This design was run with modified .lib files in place of the original ASAP7 PDK's. Gate delays, capacitances and power were changed (see the excerpt below), so these are not the results of the original ASAP7. The PDK's .lef, .gds and wire RC files are unchanged.

### src/rtl/mod_engine_pkg.sv
// Shared types and defaults for the sequential modulus engine.
package mod_pkg;

  typedef enum logic [1:0] {
    IDLE = 2'd0,
    STEP = 2'd1,
    DONE = 2'd2
  } state_t;

  localparam int DEF_WIDTH = 32;

endpackage

### src/rtl/mod_engine_if.sv
// Request/response bundle between a requester and mod_engine.
// The quotient signal exists only when MOD_QUOTIENT_EN is defined.
interface mod_engine_if #(parameter int WIDTH = mod_pkg::DEF_WIDTH);

  logic             start;
  logic [WIDTH-1:0] a;
  logic [WIDTH-1:0] b;
  logic             busy;
  logic             done;
  logic             div_by_zero;
  logic [WIDTH-1:0] result;
`ifdef MOD_QUOTIENT_EN
  logic [WIDTH-1:0] quotient;
`endif

  modport master (
    output start, a, b,
`ifdef MOD_QUOTIENT_EN
    input  quotient,
`endif
    input  busy, done, div_by_zero, result
  );

  modport slave (
    input  start, a, b,
`ifdef MOD_QUOTIENT_EN
    output quotient,
`endif
    output busy, done, div_by_zero, result
  );

endinterface

### src/rtl/mod_engine_step.sv
// One restoring shift-subtract step: shift in the next dividend bit, subtract if it fits.
module mod_step #(
  parameter int WIDTH = 32
) (
  input  logic [WIDTH-1:0] rem,
  input  logic             dvd_msb,
  input  logic [WIDTH-1:0] dsr,
  output logic [WIDTH-1:0] rem_nxt,
  output logic             qbit
);

  logic [WIDTH:0] t;
  logic [WIDTH:0] diff;

  assign t    = {rem, dvd_msb};
  assign diff = t - {1'b0, dsr};
  // rem < dsr on entry, so a clear borrow bit means t >= dsr and the difference fits WIDTH bits.
  assign qbit    = ~diff[WIDTH];
  assign rem_nxt = qbit ? diff[WIDTH-1:0] : t[WIDTH-1:0];

endmodule

### src/rtl/mod_engine.sv
// Sequential unsigned a mod b, one quotient bit per cycle, with start/busy/done handshake.
// Define MOD_QUOTIENT_EN to also expose the quotient.
module mod_engine
  import mod_pkg::*;
#(
  parameter int WIDTH = DEF_WIDTH
) (
  input  logic         CLK,
  input  logic         reset,
  mod_engine_if.slave  bus
);

  localparam int               CNT_W    = $clog2(WIDTH);
  localparam logic [CNT_W-1:0] CNT_INIT = CNT_W'(WIDTH - 1);

  state_t           state;
  state_t           state_nxt;
  logic [CNT_W-1:0] cnt;
  logic [WIDTH-1:0] dvd;
  logic [WIDTH-1:0] dsr;
  logic [WIDTH-1:0] rem;
  logic [WIDTH-1:0] rem_nxt;
  logic [WIDTH-1:0] dvd_nxt;
  logic [WIDTH-1:0] result_q;
  logic             dz_q;
  logic             qbit;
  logic             accept;
  logic             last_step;

  assign accept    = (state == IDLE) && bus.start;
  assign last_step = (state == STEP) && (cnt == '0);
  assign dvd_nxt   = {dvd[WIDTH-2:0], qbit};

  mod_step #(.WIDTH(WIDTH)) u_step (
    .rem     (rem),
    .dvd_msb (dvd[WIDTH-1]),
    .dsr     (dsr),
    .rem_nxt (rem_nxt),
    .qbit    (qbit)
  );

  always_ff @(posedge CLK) begin
    if (reset) state <= IDLE;
    else       state <= state_nxt;
  end

  always_comb begin
    state_nxt = IDLE;
    case (state)
      IDLE:    state_nxt = bus.start ? ((bus.b == '0) ? DONE : STEP) : IDLE;
      STEP:    state_nxt = (cnt == '0) ? DONE : STEP;
      DONE:    state_nxt = IDLE;
      default: state_nxt = IDLE;
    endcase
  end

  always_comb begin
    bus.busy = (state == STEP);
    bus.done = (state == DONE);
  end

  // Working registers carry no reset: they are always loaded on accept before use.
  always_ff @(posedge CLK) begin
    if (accept) begin
      dvd <= bus.a;
      dsr <= bus.b;
      rem <= '0;
    end else if (state == STEP) begin
      dvd <= dvd_nxt;
      rem <= rem_nxt;
    end
  end

  always_ff @(posedge CLK) begin
    if (reset) begin
      cnt      <= '0;
      result_q <= '0;
      dz_q     <= 1'b0;
    end else if (accept) begin
      cnt  <= CNT_INIT;
      dz_q <= (bus.b == '0);
      if (bus.b == '0) result_q <= bus.a;
    end else if (state == STEP) begin
      cnt <= cnt - 1'b1;
      if (last_step) result_q <= rem_nxt;
    end
  end

  assign bus.result      = result_q;
  assign bus.div_by_zero = dz_q;

`ifdef MOD_QUOTIENT_EN
  logic [WIDTH-1:0] quot_q;

  always_ff @(posedge CLK) begin
    if (reset)                          quot_q <= '0;
    else if (accept && (bus.b == '0))   quot_q <= '1;
    else if (last_step)                 quot_q <= dvd_nxt;
  end

  assign bus.quotient = quot_q;
`endif

endmodule
### src/flat_wrapper.sv
// flat-port wrapper written by rule: the top's interface ports become plain ports
module mod_engine_flat import mod_pkg::*;
#(
  parameter int WIDTH = DEF_WIDTH
)
  (CLK, reset, bus_start, bus_a, bus_b, bus_busy, bus_done, bus_div_by_zero, bus_result);
  mod_engine_if #(.WIDTH(WIDTH)) bus_i ();
  input  logic CLK;
  input  logic reset;
  input wire logic [$bits(bus_i.start)-1:0] bus_start;
  input wire logic [$bits(bus_i.a)-1:0] bus_a;
  input wire logic [$bits(bus_i.b)-1:0] bus_b;
  output wire logic [$bits(bus_i.busy)-1:0] bus_busy;
  output wire logic [$bits(bus_i.done)-1:0] bus_done;
  output wire logic [$bits(bus_i.div_by_zero)-1:0] bus_div_by_zero;
  output wire logic [$bits(bus_i.result)-1:0] bus_result;
  assign bus_i.start = bus_start;
  assign bus_i.a = bus_a;
  assign bus_i.b = bus_b;
  assign bus_busy = bus_i.busy;
  assign bus_done = bus_i.done;
  assign bus_div_by_zero = bus_i.div_by_zero;
  assign bus_result = bus_i.result;
  mod_engine #(.WIDTH(WIDTH)) u_core (.CLK(CLK), .reset(reset), .bus(bus_i));
endmodule
### config.mk
export PLATFORM = asap7
export DESIGN_NAME = mod_engine_flat
export DESIGN_NICKNAME = d
export VERILOG_FILES = /design/src/rtl/mod_engine_pkg.sv /design/src/rtl/mod_engine_if.sv /design/src/rtl/mod_engine_step.sv /design/src/rtl/mod_engine.sv /design/src/flat_wrapper.sv
export SDC_FILE = /design/constraint.sdc
export NUM_CORES = 1
export LEC_CHECK = 0
export BUFFER_PORTS_ARGS = -buffer_cell BUFx2_ASAP7_75t_R
export CORE_ASPECT_RATIO = 1.1
export CORE_MARGIN = 1.2
export CORE_UTILIZATION = 45
export CORNER = TC
export DETAILED_ROUTE_END_ITERATION = 16
export PLACE_DENSITY = 0.65
export SLEW_MARGIN = 20
export SYNTH_ARGS = -nofsm -noshare
export SYNTH_HDL_FRONTEND = slang
export SYNTH_SLANG_ARGS = --single-unit
export TC_NLDM_LIB_FILES = /design/modified/asap7sc7p5t_AO_RVT_TT_nldm_211120.lib /design/modified/asap7sc7p5t_INVBUF_RVT_TT_nldm_220122.lib /design/modified/asap7sc7p5t_OA_RVT_TT_nldm_211120.lib /design/modified/asap7sc7p5t_SIMPLE_RVT_TT_nldm_211120.lib /design/modified/asap7sc7p5t_SEQ_RVT_TT_nldm_220123.lib
### constraint.sdc
# times in ps, capacitances in fF
create_clock -name CLK -period 340 [get_ports CLK]
set_clock_uncertainty 20 [all_clocks]
set_input_delay 68 -clock CLK [delete_from_list [all_inputs] [get_ports CLK]]
set_output_delay 68 -clock CLK [all_outputs]
set_load 1 [all_outputs]
### asap7_excerpts/config.mk
# From asap7/config.mk (excerpt)
# A value set with ?= is a default, which the design's own settings replace.
export DONT_USE_CELLS          = *x1p*_ASAP7* *xp*_ASAP7*
export DONT_USE_CELLS          += SDF* ICG*
export IO_PLACER_H             ?= M4
export IO_PLACER_V             ?= M5
export MIN_ROUTING_LAYER       ?= M2
export MIN_CLK_ROUTING_LAYER   ?= M4
export MAX_ROUTING_LAYER       ?= M7
### asap7_excerpts/tech.lef
# From asap7/lef/asap7_tech_1x_201209.lef (excerpt)
LAYER M2
  TYPE ROUTING ;
  DIRECTION HORIZONTAL ;
  WIDTH 0.018 ;
  PITCH 0.045 0.036 ;
END M2
LAYER M3
  TYPE ROUTING ;
  DIRECTION VERTICAL ;
  PITCH 0.036 ;
  WIDTH 0.018 ;
END M3
LAYER M4
  TYPE ROUTING ;
  DIRECTION HORIZONTAL ;
  PITCH 0.048 ;
  WIDTH 0.024 ;
END M4
LAYER M5
  TYPE ROUTING ;
  DIRECTION VERTICAL ;
  PITCH 0.048 ;
  WIDTH 0.024 ;
END M5
LAYER M6
  TYPE ROUTING ;
  DIRECTION HORIZONTAL ;
  PITCH 0.064 ;
  WIDTH 0.032 ;
END M6
LAYER M7
  TYPE ROUTING ;
  DIRECTION VERTICAL ;
  PITCH 0.064 ;
  WIDTH 0.032 ;
  TYPE ROUTING ;
  DIRECTION VERTICAL ;
END M7
# From asap7/lef/asap7sc7p5t_28_R_1x_220121a.lef (excerpt)
SITE asap7sc7p5t
  CLASS CORE ;
  SIZE 0.054 BY 0.270 ;
END asap7sc7p5t
### asap7_excerpts/setRC.tcl
# From asap7/setRC.tcl (excerpt)
# Resistance in kohm and capacitance in fF, per um of wire. Final timing uses extracted values instead.
set_layer_rc -layer M2 -resistance 4.62311E-02 -capacitance 1.84542E-01
set_layer_rc -layer M3 -resistance 3.63251E-02 -capacitance 1.53955E-01
set_layer_rc -layer M4 -resistance 2.03083E-02 -capacitance 1.89434E-01
set_layer_rc -layer M5 -resistance 1.93005E-02 -capacitance 1.71593E-01
set_layer_rc -layer M6 -resistance 1.18619E-02 -capacitance 1.76146E-01
set_layer_rc -layer M7 -resistance 1.25311E-02 -capacitance 1.47030E-01
set_wire_rc -signal -resistance 3.23151E-02 -capacitance 1.73323E-01
set_wire_rc -clock -resistance 5.13971E-02 -capacitance 1.44549E-01
### asap7_excerpts/modified/cells.lib
/* modified .lib: these are not the original PDK's values */
/* An excerpt, not the whole library; the values are the modified ones that the flow read. Cells:
   for some kinds of gate, the type with the most instances after synthesis. It also covers part of
   the worst setup path after synthesis. Delay tables are given for some arcs of that path, cut to
   the rows and columns near its slews and loads. Further tables are examples, with their first few
   index points only. Units and nominal conditions, the same in each file, are given once.
   Everything else is left out. */
/* /design/modified/asap7sc7p5t_AO_RVT_TT_nldm_211120.lib (modified) */
library (asap7sc7p5t_AO_RVT_TT_nldm_211120) {
  delay_model : table_lookup;
  capacitive_load_unit (1,ff);
  leakage_power_unit : "1pW";
  time_unit : "1ps";
  voltage_unit : "1V";
  nom_voltage : 0.7;
  lu_table_template (delay_template_7x7_x1) {
    variable_1 : input_net_transition;
    variable_2 : total_output_net_capacitance;
  }
  cell (AO21x1_ASAP7_75t_R) {
    area : 0.08748;
    leakage_power () {
      value : 286.346;
    }
    pin (Y) {
      direction : output;
      function : "(A1 * A2) + (B)";
      timing () {
        related_pin : "A1";
        timing_sense : positive_unate;
        timing_type : combinational;
        cell_rise (delay_template_7x7_x1) {
          index_1 ("5, 10, 20");
          index_2 ("0.72, 1.44, 2.88");
          values ( \
            "12.6214, 15.0986, 19.6001", \
            "13.46, 15.9361, 20.4334", \
            "15.0005, 17.4792, 21.9856" \
          );
        }
      }
    }
    pin (A1) {
      direction : input;
      capacitance : 0.4337;
    }
    pin (A2) {
      direction : input;
      capacitance : 0.444616;
    }
    pin (B) {
      direction : input;
      capacitance : 0.445175;
    }
  }
}
/* /design/modified/asap7sc7p5t_INVBUF_RVT_TT_nldm_220122.lib (modified) */
library (asap7sc7p5t_INVBUF_RVT_TT_nldm_211120) {
  lu_table_template (delay_template_7x7_x1) {
    variable_1 : input_net_transition;
    variable_2 : total_output_net_capacitance;
  }
  cell (BUFx2_ASAP7_75t_R) {
    area : 0.0729;
    leakage_power () {
      value : 302.866;
    }
    pin (Y) {
      direction : output;
      function : "A";
      timing () {
        related_pin : "A";
        timing_sense : positive_unate;
        timing_type : combinational;
        cell_rise (delay_template_7x7_x1) {
          index_1 ("5, 10, 20");
          index_2 ("1.44, 2.88, 5.76");
          values ( \
            "9.94068, 11.8869, 15.3941", \
            "10.9842, 12.8895, 16.4609", \
            "12.8805, 14.7987, 18.2904" \
          );
        }
      }
    }
    pin (A) {
      direction : input;
      capacitance : 0.390024;
    }
  }
  cell (INVx1_ASAP7_75t_R) {
    area : 0.04374;
    leakage_power () {
      value : 63.9485;
    }
    pin (Y) {
      direction : output;
      function : "!A";
      timing () {
        related_pin : "A";
        timing_sense : negative_unate;
        timing_type : combinational;
        cell_rise (delay_template_7x7_x1) {
          index_1 ("5, 10");
          index_2 ("0.72, 1.44, 2.88");
          values ( \
            "6.42365, 9.15236, 14.4852", \
            "8.0904, 10.8028, 16.101" \
          );
        }
      }
    }
    pin (A) {
      direction : input;
      capacitance : 0.663323;
    }
  }
}
/* /design/modified/asap7sc7p5t_OA_RVT_TT_nldm_211120.lib (modified) */
library (asap7sc7p5t_OA_RVT_TT_nldm_211120) {
  lu_table_template (delay_template_7x7_x1) {
    variable_1 : input_net_transition;
    variable_2 : total_output_net_capacitance;
  }
  power_lut_template (power_template_7x7_x1) {
    variable_1 : input_transition_time;
    variable_2 : total_output_net_capacitance;
  }
  cell (OA211x2_ASAP7_75t_R) {
    area : 0.11664;
    leakage_power () {
      value : 269.358;
    }
    pin (Y) {
      direction : output;
      function : "(A1 * B * C) + (A2 * B * C)";
      timing () {
        related_pin : "A2";
        timing_sense : positive_unate;
        timing_type : combinational;
        cell_rise (delay_template_7x7_x1) {
          index_1 ("10, 20");
          index_2 ("1.44, 2.88, 5.76");
          values ( \
            "15.6273, 18.0272, 22.0277", \
            "17.3945, 19.8125, 23.8087" \
          );
        }
      }
      internal_power () {
        related_pin : "C";
        when : "(!A1 * A2 * B)";
        rise_power (power_template_7x7_x1) {
          index_1 ("5, 10, 20");
          index_2 ("1.44, 2.88");
          values ( \
            "0.147785, 0.15264", \
            "0.146237, 0.151201", \
            "0.145135, 0.149718" \
          );
        }
      }
    }
    pin (A1) {
      direction : input;
      capacitance : 0.37095;
    }
    pin (A2) {
      direction : input;
      capacitance : 0.39285;
    }
    pin (B) {
      direction : input;
      capacitance : 0.299297;
    }
    pin (C) {
      direction : input;
      capacitance : 0.307385;
    }
  }
}
/* /design/modified/asap7sc7p5t_SIMPLE_RVT_TT_nldm_211120.lib (modified) */
library (asap7sc7p5t_SIMPLE_RVT_TT_nldm_211120) {
  lu_table_template (delay_template_7x7_x1) {
    variable_1 : input_net_transition;
    variable_2 : total_output_net_capacitance;
  }
  power_lut_template (power_template_7x7_x1) {
    variable_1 : input_transition_time;
    variable_2 : total_output_net_capacitance;
  }
  cell (AND2x2_ASAP7_75t_R) {
    area : 0.08748;
    leakage_power () {
      value : 331.027;
    }
    pin (Y) {
      direction : output;
      function : "(A * B)";
      timing () {
        related_pin : "A";
        timing_sense : positive_unate;
        timing_type : combinational;
        cell_rise (delay_template_7x7_x1) {
          index_1 ("5, 10, 20");
          index_2 ("1.44, 2.88, 5.76");
          values ( \
            "14.3238, 16.9651, 21.5541", \
            "15.2166, 17.85, 22.4566", \
            "16.9183, 19.5471, 24.142" \
          );
        }
      }
    }
    pin (A) {
      direction : input;
      capacitance : 0.391494;
    }
    pin (B) {
      direction : input;
      capacitance : 0.426321;
    }
  }
  cell (MAJx2_ASAP7_75t_R) {
    area : 0.13122;
    leakage_power () {
      value : 245.801;
    }
    pin (Y) {
      direction : output;
      function : "(A * B) + (A * C) + (B * C)";
      timing () {
        related_pin : "A";
        timing_sense : positive_unate;
        timing_type : combinational;
        cell_rise (delay_template_7x7_x1) {
          index_1 ("5, 10, 20");
          index_2 ("1.44, 2.88");
          values ( \
            "17.0091, 20.0273", \
            "18.1669, 21.1791", \
            "20.7058, 23.7062" \
          );
        }
      }
    }
    pin (A) {
      direction : input;
      capacitance : 0.448213;
    }
    pin (B) {
      direction : input;
      capacitance : 0.845782;
    }
    pin (C) {
      direction : input;
      capacitance : 0.719257;
    }
  }
  cell (NAND2x1_ASAP7_75t_R) {
    area : 0.08748;
    leakage_power () {
      value : 109.483;
    }
    pin (Y) {
      direction : output;
      function : "(!A) + (!B)";
      timing () {
        related_pin : "A";
        timing_sense : negative_unate;
        timing_type : combinational;
        cell_rise (delay_template_7x7_x1) {
          index_1 ("5, 10, 20");
          index_2 ("0.72, 1.44");
          values ( \
            "6.84889, 8.80526", \
            "7.98105, 10.0016", \
            "10.3955, 12.378" \
          );
        }
      }
    }
    pin (A) {
      direction : input;
      capacitance : 0.742637;
    }
    pin (B) {
      direction : input;
      capacitance : 0.742748;
    }
  }
  cell (NOR2x1_ASAP7_75t_R) {
    area : 0.08748;
    leakage_power () {
      value : 137.866;
    }
    pin (Y) {
      direction : output;
      function : "(!A * !B)";
      timing () {
        related_pin : "B";
        timing_sense : negative_unate;
        timing_type : combinational;
        cell_rise (delay_template_7x7_x1) {
          index_1 ("10, 20");
          index_2 ("0.72, 1.44, 2.88");
          values ( \
            "6.21661, 8.14682, 11.7583", \
            "7.85786, 10.1281, 13.8387" \
          );
        }
      }
    }
    pin (A) {
      direction : input;
      capacitance : 0.961306;
    }
    pin (B) {
      direction : input;
      capacitance : 0.976493;
    }
  }
  cell (OR3x1_ASAP7_75t_R) {
    area : 0.08748;
    leakage_power () {
      value : 250.918;
    }
    pin (Y) {
      direction : output;
      function : "(A) + (B) + (C)";
    }
    pin (A) {
      direction : input;
      capacitance : 0.425886;
    }
    pin (B) {
      direction : input;
      capacitance : 0.398205;
    }
    pin (C) {
      direction : input;
      capacitance : 0.398411;
    }
  }
  cell (OR5x1_ASAP7_75t_R) {
    area : 0.11664;
    pin (Y) {
      direction : output;
      function : "(A) + (B) + (C) + (D) + (E)";
      timing () {
        related_pin : "E";
        timing_sense : positive_unate;
        timing_type : combinational;
        cell_fall (delay_template_7x7_x1) {
          index_1 ("5, 10");
          index_2 ("0.72, 1.44");
          values ( \
            "33.1626, 36.4896", \
            "33.967, 37.2672" \
          );
        }
      }
    }
    pin (A) {
      direction : input;
      capacitance : 0.371996;
    }
    pin (B) {
      direction : input;
      capacitance : 0.33816;
    }
    pin (C) {
      direction : input;
      capacitance : 0.336964;
    }
    pin (D) {
      direction : input;
      capacitance : 0.337418;
    }
    pin (E) {
      direction : input;
      capacitance : 0.36428;
    }
  }
  cell (XNOR2x2_ASAP7_75t_R) {
    area : 0.16038;
    leakage_power () {
      value : 293.306;
    }
    pin (Y) {
      direction : output;
      function : "(A * B) + (!A * !B)";
      timing () {
        related_pin : "A";
        timing_sense : positive_unate;
        timing_type : combinational;
        when : "B";
        cell_rise (delay_template_7x7_x1) {
          index_1 ("5, 10");
          index_2 ("1.44, 2.88");
          values ( \
            "13.6299, 15.9301", \
            "14.3485, 16.6485" \
          );
        }
      }
      internal_power () {
        related_pin : "B";
        when : "!A";
        rise_power (power_template_7x7_x1) {
          index_1 ("5, 10");
          index_2 ("1.44, 2.88, 5.76");
          values ( \
            "0.484794, 0.492554, 0.500179", \
            "0.480875, 0.488313, 0.495658" \
          );
        }
      }
    }
    pin (A) {
      direction : input;
      capacitance : 0.924022;
    }
    pin (B) {
      direction : input;
      capacitance : 0.893331;
    }
  }
}
/* /design/modified/asap7sc7p5t_SEQ_RVT_TT_nldm_220123.lib (modified) */
library (asap7sc7p5t_SEQ_RVT_TT_nldm_220123) {
  lu_table_template (delay_template_7x7) {
    variable_1 : input_net_transition;
    variable_2 : total_output_net_capacitance;
  }
  power_lut_template (passive_power_template_7x1) {
    variable_1 : input_transition_time;
  }
  cell (DFFHQNx1_ASAP7_75t_R) {
    area : 0.2916;
    leakage_power () {
      value : 454.879;
    }
    pin (QN) {
      direction : output;
      function : "IQN";
      timing () {
        related_pin : "CLK";
        timing_sense : non_unate;
        timing_type : rising_edge;
        cell_rise (delay_template_7x7) {
          index_1 ("5, 10");
          index_2 ("0.72, 1.44, 2.88");
          values ( \
            "27.1936, 30.0199, 34.623", \
            "28.1946, 31.024, 35.6281" \
          );
        }
      }
    }
    pin (CLK) {
      direction : input;
      capacitance : 0.332315;
      internal_power () {
        when : "(!D * !QN)";
        fall_power (passive_power_template_7x1) {
          index_1 ("5, 10, 20");
          values ( \
            "0.332825, 0.330835, 0.327413" \
          );
        }
      }
    }
    pin (D) {
      direction : input;
      capacitance : 0.391175;
    }
    ff (IQN,IQNN) {
      clocked_on : "CLK";
      next_state : "!D";
    }
  }
}
(results with the modified .lib)
The excerpt's cells in the synthesized netlist
{"cell": "DFFHQNx1", "n": 136, "total_area_um2": 39.658}
{"cell": "INVx1", "n": 104, "total_area_um2": 4.549}
{"cell": "AND2x2", "n": 95, "total_area_um2": 8.311}
{"cell": "BUFx2", "n": 84, "total_area_um2": 6.124}
{"cell": "OA211x2", "n": 78, "total_area_um2": 9.098}
{"cell": "NAND2x1", "n": 72, "total_area_um2": 6.299}
{"cell": "AO21x1", "n": 64, "total_area_um2": 5.599}
{"cell": "XNOR2x2", "n": 56, "total_area_um2": 8.981}
{"cell": "OR3x1", "n": 35, "total_area_um2": 3.062}
{"cell": "NOR2x1", "n": 15, "total_area_um2": 1.312}
{"cell": "MAJx2", "n": 10, "total_area_um2": 1.312}
{"cell": "OR5x1", "n": 2, "total_area_um2": 0.233}
{"cell": "types not in the excerpt (32)", "n": 335, "total_area_um2": 42.851}
{"cell": "all cells", "n": 1086, "total_area_um2": 137.387}

Worst setup path after synthesis, arc by arc
Ideal clock, no wire load.
{"block": "synth_launch", "kind": "input to register", "port_arrival_ps": 68.0}
{"cell": "OR4x1", "pins": "D -> Y", "edges": "fall -> fall", "in_slew_ps": 0.0, "load_fF": 0.36, "cell_delay_ps": 24.6, "t_out_ps": 92.6}
{"cell": "OR5x1", "pins": "E -> Y", "edges": "fall -> fall", "in_slew_ps": 8.4, "load_fF": 0.40, "cell_delay_ps": 32.2, "t_out_ps": 124.8}
{"cell": "OR3x1", "pins": "C -> Y", "edges": "fall -> fall", "in_slew_ps": 10.0, "load_fF": 0.41, "cell_delay_ps": 20.1, "t_out_ps": 144.9}
{"cell": "OR4x1", "pins": "D -> Y", "edges": "fall -> fall", "in_slew_ps": 7.2, "load_fF": 1.42, "cell_delay_ps": 30.0, "t_out_ps": 174.9}
{"cell": "NOR2x1", "pins": "B -> Y", "edges": "fall -> rise", "in_slew_ps": 13.9, "load_fF": 1.72, "cell_delay_ps": 9.6, "t_out_ps": 184.5}
{"cell": "OR2x2", "pins": "A -> Y", "edges": "rise -> rise", "in_slew_ps": 13.1, "load_fF": 0.39, "cell_delay_ps": 13.9, "t_out_ps": 198.4}
{"cell": "BUFx2", "pins": "A -> Y", "edges": "rise -> rise", "in_slew_ps": 5.0, "load_fF": 4.56, "cell_delay_ps": 13.9, "t_out_ps": 212.3}
{"cell": "BUFx2", "pins": "A -> Y", "edges": "rise -> rise", "in_slew_ps": 13.8, "load_fF": 3.60, "cell_delay_ps": 14.5, "t_out_ps": 226.8}
{"cell": "BUFx2", "pins": "A -> Y", "edges": "rise -> rise", "in_slew_ps": 11.5, "load_fF": 5.65, "cell_delay_ps": 16.6, "t_out_ps": 243.4}
{"cell": "OA211x2", "pins": "A2 -> Y", "edges": "rise -> rise", "in_slew_ps": 16.5, "load_fF": 0.39, "cell_delay_ps": 15.0, "t_out_ps": 258.4}
{"cell": "BUFx2", "pins": "A -> Y", "edges": "rise -> rise", "in_slew_ps": 5.8, "load_fF": 0.39, "cell_delay_ps": 8.7, "t_out_ps": 267.1}
{"block": "synth_path_end", "t_arrival_ps": 267.1, "required_ps": 314.9, "slack_ps": 47.7}

(results with the modified .lib)
==> flow_metrics.tcl <==
set metrics [dict create \
    overflow 0 \
    grtUsageTotal_pct 9.78 \
    synth_nets 1154 \
    io_buffers 101 \
    crit_path_start_kind "flop" \
    layout.cells.most_common_list "DFFHQNx1, INVx1, BUFx2" \
    initial_utilization_pct 45.8 \
    ys_seq_elements 136 \
    slew_viol_final 0 \
    core.rowCount 67 \
    nNetsFinal 1185 \
    firstDrtPassIters 4 \
    wl_m3_mm 1.63 \
    die-area_um2 395 \
    clk_latency_ps 42 \
    cp_max_fo 20 \
    crit_chain "INVx1 > AND2x2 > FAx1 > MAJx2 > OA211x2 > OAI21x1 > AO31x2 > AND4x2 > OR2x2 > AND3x1 > XNOR2x1 > AO32x1" \
    synthArstFlopShare_pct 0 \
    cp_slowest_cell "OR2x2" \
    setup_viol 0 \
    p_leak_nw 259 \
    drive_gt1_share_pct 41.6 \
    total_power_mw 1.78 \
    syn-cell-area_um2 137 \
    grt_pass1_vias 8994 \
    cts_setup_buffers 0 \
    syn_inst 1086 \
    cts_buffer_depth 2 \
    peakVddDrop_v 0.00623 \
    cts_tree "built" \
    synth_top_flop_cell "DFFHQNx1" \
    grt_start_max_net_pins 94 \
    drv_cap 0 \
    wl_m2_mm 1.28 \
    yosysWarnings 1 \
    rsz0062_at_grt "no" \
    cp_data_required_time_ps 351 \
    final_common_cell "DFFHQNx1" \
    final_hold_viol_count 0 \
    cp-end-kind "flop" \
    p_per_area_nw_per_um2 12100 \
    cts_root_buf "BUFx4" \
    timing.final.crit_share_pct 90.6 \
    area_growth_pct 7.13 \
    critPathLaunch "u_core.dsr[0]" \
    core-area_um2 300 \
    dp_hpwl_mm 2.44 \
    min_period_ps 308 \
    cts_made_buffers 17 \
    r2r_setup_slack_ps 32 \
    via_count 9976 \
    m4_length_um 238 \
    ios 102 \
    crit_path_end "u_core.rem[25]" \
    wl_per_cell_um 2.56 \
    drc_errors 0 \
    dp.cells 1232 \
    r2r-start "u_core.dsr[0]" \
    via_per_inst 7.89 \
    min_from "u_core.dvd[3]" \
    cpPeakStageDelay_ps 34 \
    tns_ps 0 \
    final_antenna_net_count 0 \
    slew_headroom_pct 41.5 \
    max_slew.worst_pin.slew_ps 187 \
    crit_type "flop to flop" \
    drt_iter0_drc 276 \
    cp.arrival_ps 319 \
    hold_ws_ps 8.40 \
    status "finished, final reports clean" \
    hp-class "flop to flop" \
    max_freq_ghz 3.25 \
    synth_cell_type_count 44 \
    r2r-end "u_core.rem[25]" \
    place_congestion 0.590 \
    avgSynthCellArea_um2 0.127 \
    yosysSeqAreaShare_pct 28.9 \
    n_antenna_cell 0 \
    die_x_um 19.1 \
    die_h_um 20.7 \
    r2r_cells 12 \
    drt_wl_total_mm 3.23 \
    grt_pass1_wl_mm 4.89 \
    clock-sinks 136 \
    ctsHtreeMaxLevel 4 \
    cts.clk_slew.worst_paths_ps 9 \
    fin_cells 1264 \
    hold_buffers 0 \
    cts_resized 0 \
]
## sequential cells by signal (all words and copies together), names as in the netlist
register	count
u_core.bus.result	32
u_core.dsr	32
u_core.dvd	32
u_core.rem	32
u_core.cnt	5
u_core.state	2
u_core.bus.div_by_zero	1
## report_power, final
part | internal, mW | switching (mW) | leakage (nW)
Clock | 0.165 | 0.183 | 15.0
Combinational | 0.468 | 0.485 | 183
Sequential | 0.375 | 0.104 | 60.5
## final cells by class
class | instances | area, um2
clock buffers | 19 | 4.01
multi-input cells | 740 | 85.0
repair buffers | 114 | 8.68
flip-flops and latches | 136 | 39.7
well taps | 134 | 3.91
fillers | 1576 | 153
inverters | 108 | 4.80
clock inverters | 13 | 1.11
## through the flow
stage,setup slack (ps),util (%),instance area [um2]
final,32.0,49.1,147
after CTS,33.6,49.1,147
after floorplan,47.7,-,137
after global placement,31.2,47.4,142
after detailed placement,28.9,47.4,142
after global routing,23.4,49.1,147
## per-layer routing
metal | vias up | track usage, % | share of wire, %
M7 | - | 0 | 0
M6 | 0 | 0 | 0
M5 | 0 | 2.18 | 2.7
M4 | 87 | 2.02 | 7.4
M3 | 521 | 20.5 | 50
M2 | 5565 | 22.6 | 39
M1 | 3803 | - | -
## worst min path at each step
stage | to | slack [ps] | cells past startpoint
floorplan | u_core.dvd[10] | 8 | 1
global placement | u_core.dvd[2] | 8 | 1
detailed placement | u_core.dvd[2] | 9 | 1
CTS | u_core.dvd[4] | 9 | 1
global route | u_core.dvd[10] | 9 | 1
finish | u_core.dvd[3] | 8 | 1
## Yosys cell counts (all sizes together) (3+ instances only)
cell | count | share of area, %
AND2 | 95 | 6.0
AND3 | 26 | 1.7
AND4 | 18 | 1.4
AO21 | 64 | 4.1
AO211 | 3 | 0.51
AO22 | 13 | 1.2
AO221 | 12 | 1.3
AO31 | 6 | 1.0
AO32 | 21 | 1.8
AOI21 | 37 | 3.1
AOI211 | 22 | 2.8
BUF | 102 | 5.8
DFFHQN | 136 | 29
INV | 108 | 3.5
MAJ | 10 | 0.96
NAND2 | 73 | 4.7
NAND3 | 9 | 1.1
NOR2 | 15 | 0.96
OA21 | 41 | 3.0
OA211 | 78 | 6.6
OA31 | 8 | 1.3
OAI21 | 22 | 1.9
OAI22 | 17 | 1.8
OR2 | 16 | 1.0
OR3 | 35 | 2.2
OR4 | 9 | 0.67
XNOR2 | 78 | 9.3
## cell families (layout without fill, tap and decap cells)
logic type / count (synthesis) / after routing / synth area share (%)
compound gates: 347 / 347 / 30.8
xor+xnor: 80 / 80 / 9.57
fa+ha+maj: 11 / 11 / 1.10
buf+inv: 210 / 254 / 9.24
flops: 136 / 136 / 28.9
simple gates: 302 / 302 / 20.4
## critical path, delay by kind of cell (launching register included)
kind | cells | cell delay (ps)
compound gates | 4 | 65
flops | 1 | 29
fa+ha+maj | 2 | 48
buf+inv | 1 | 13
xor+xnor | 1 | 15
simple gates | 4 | 103
(Power assumes the default switching activity.)
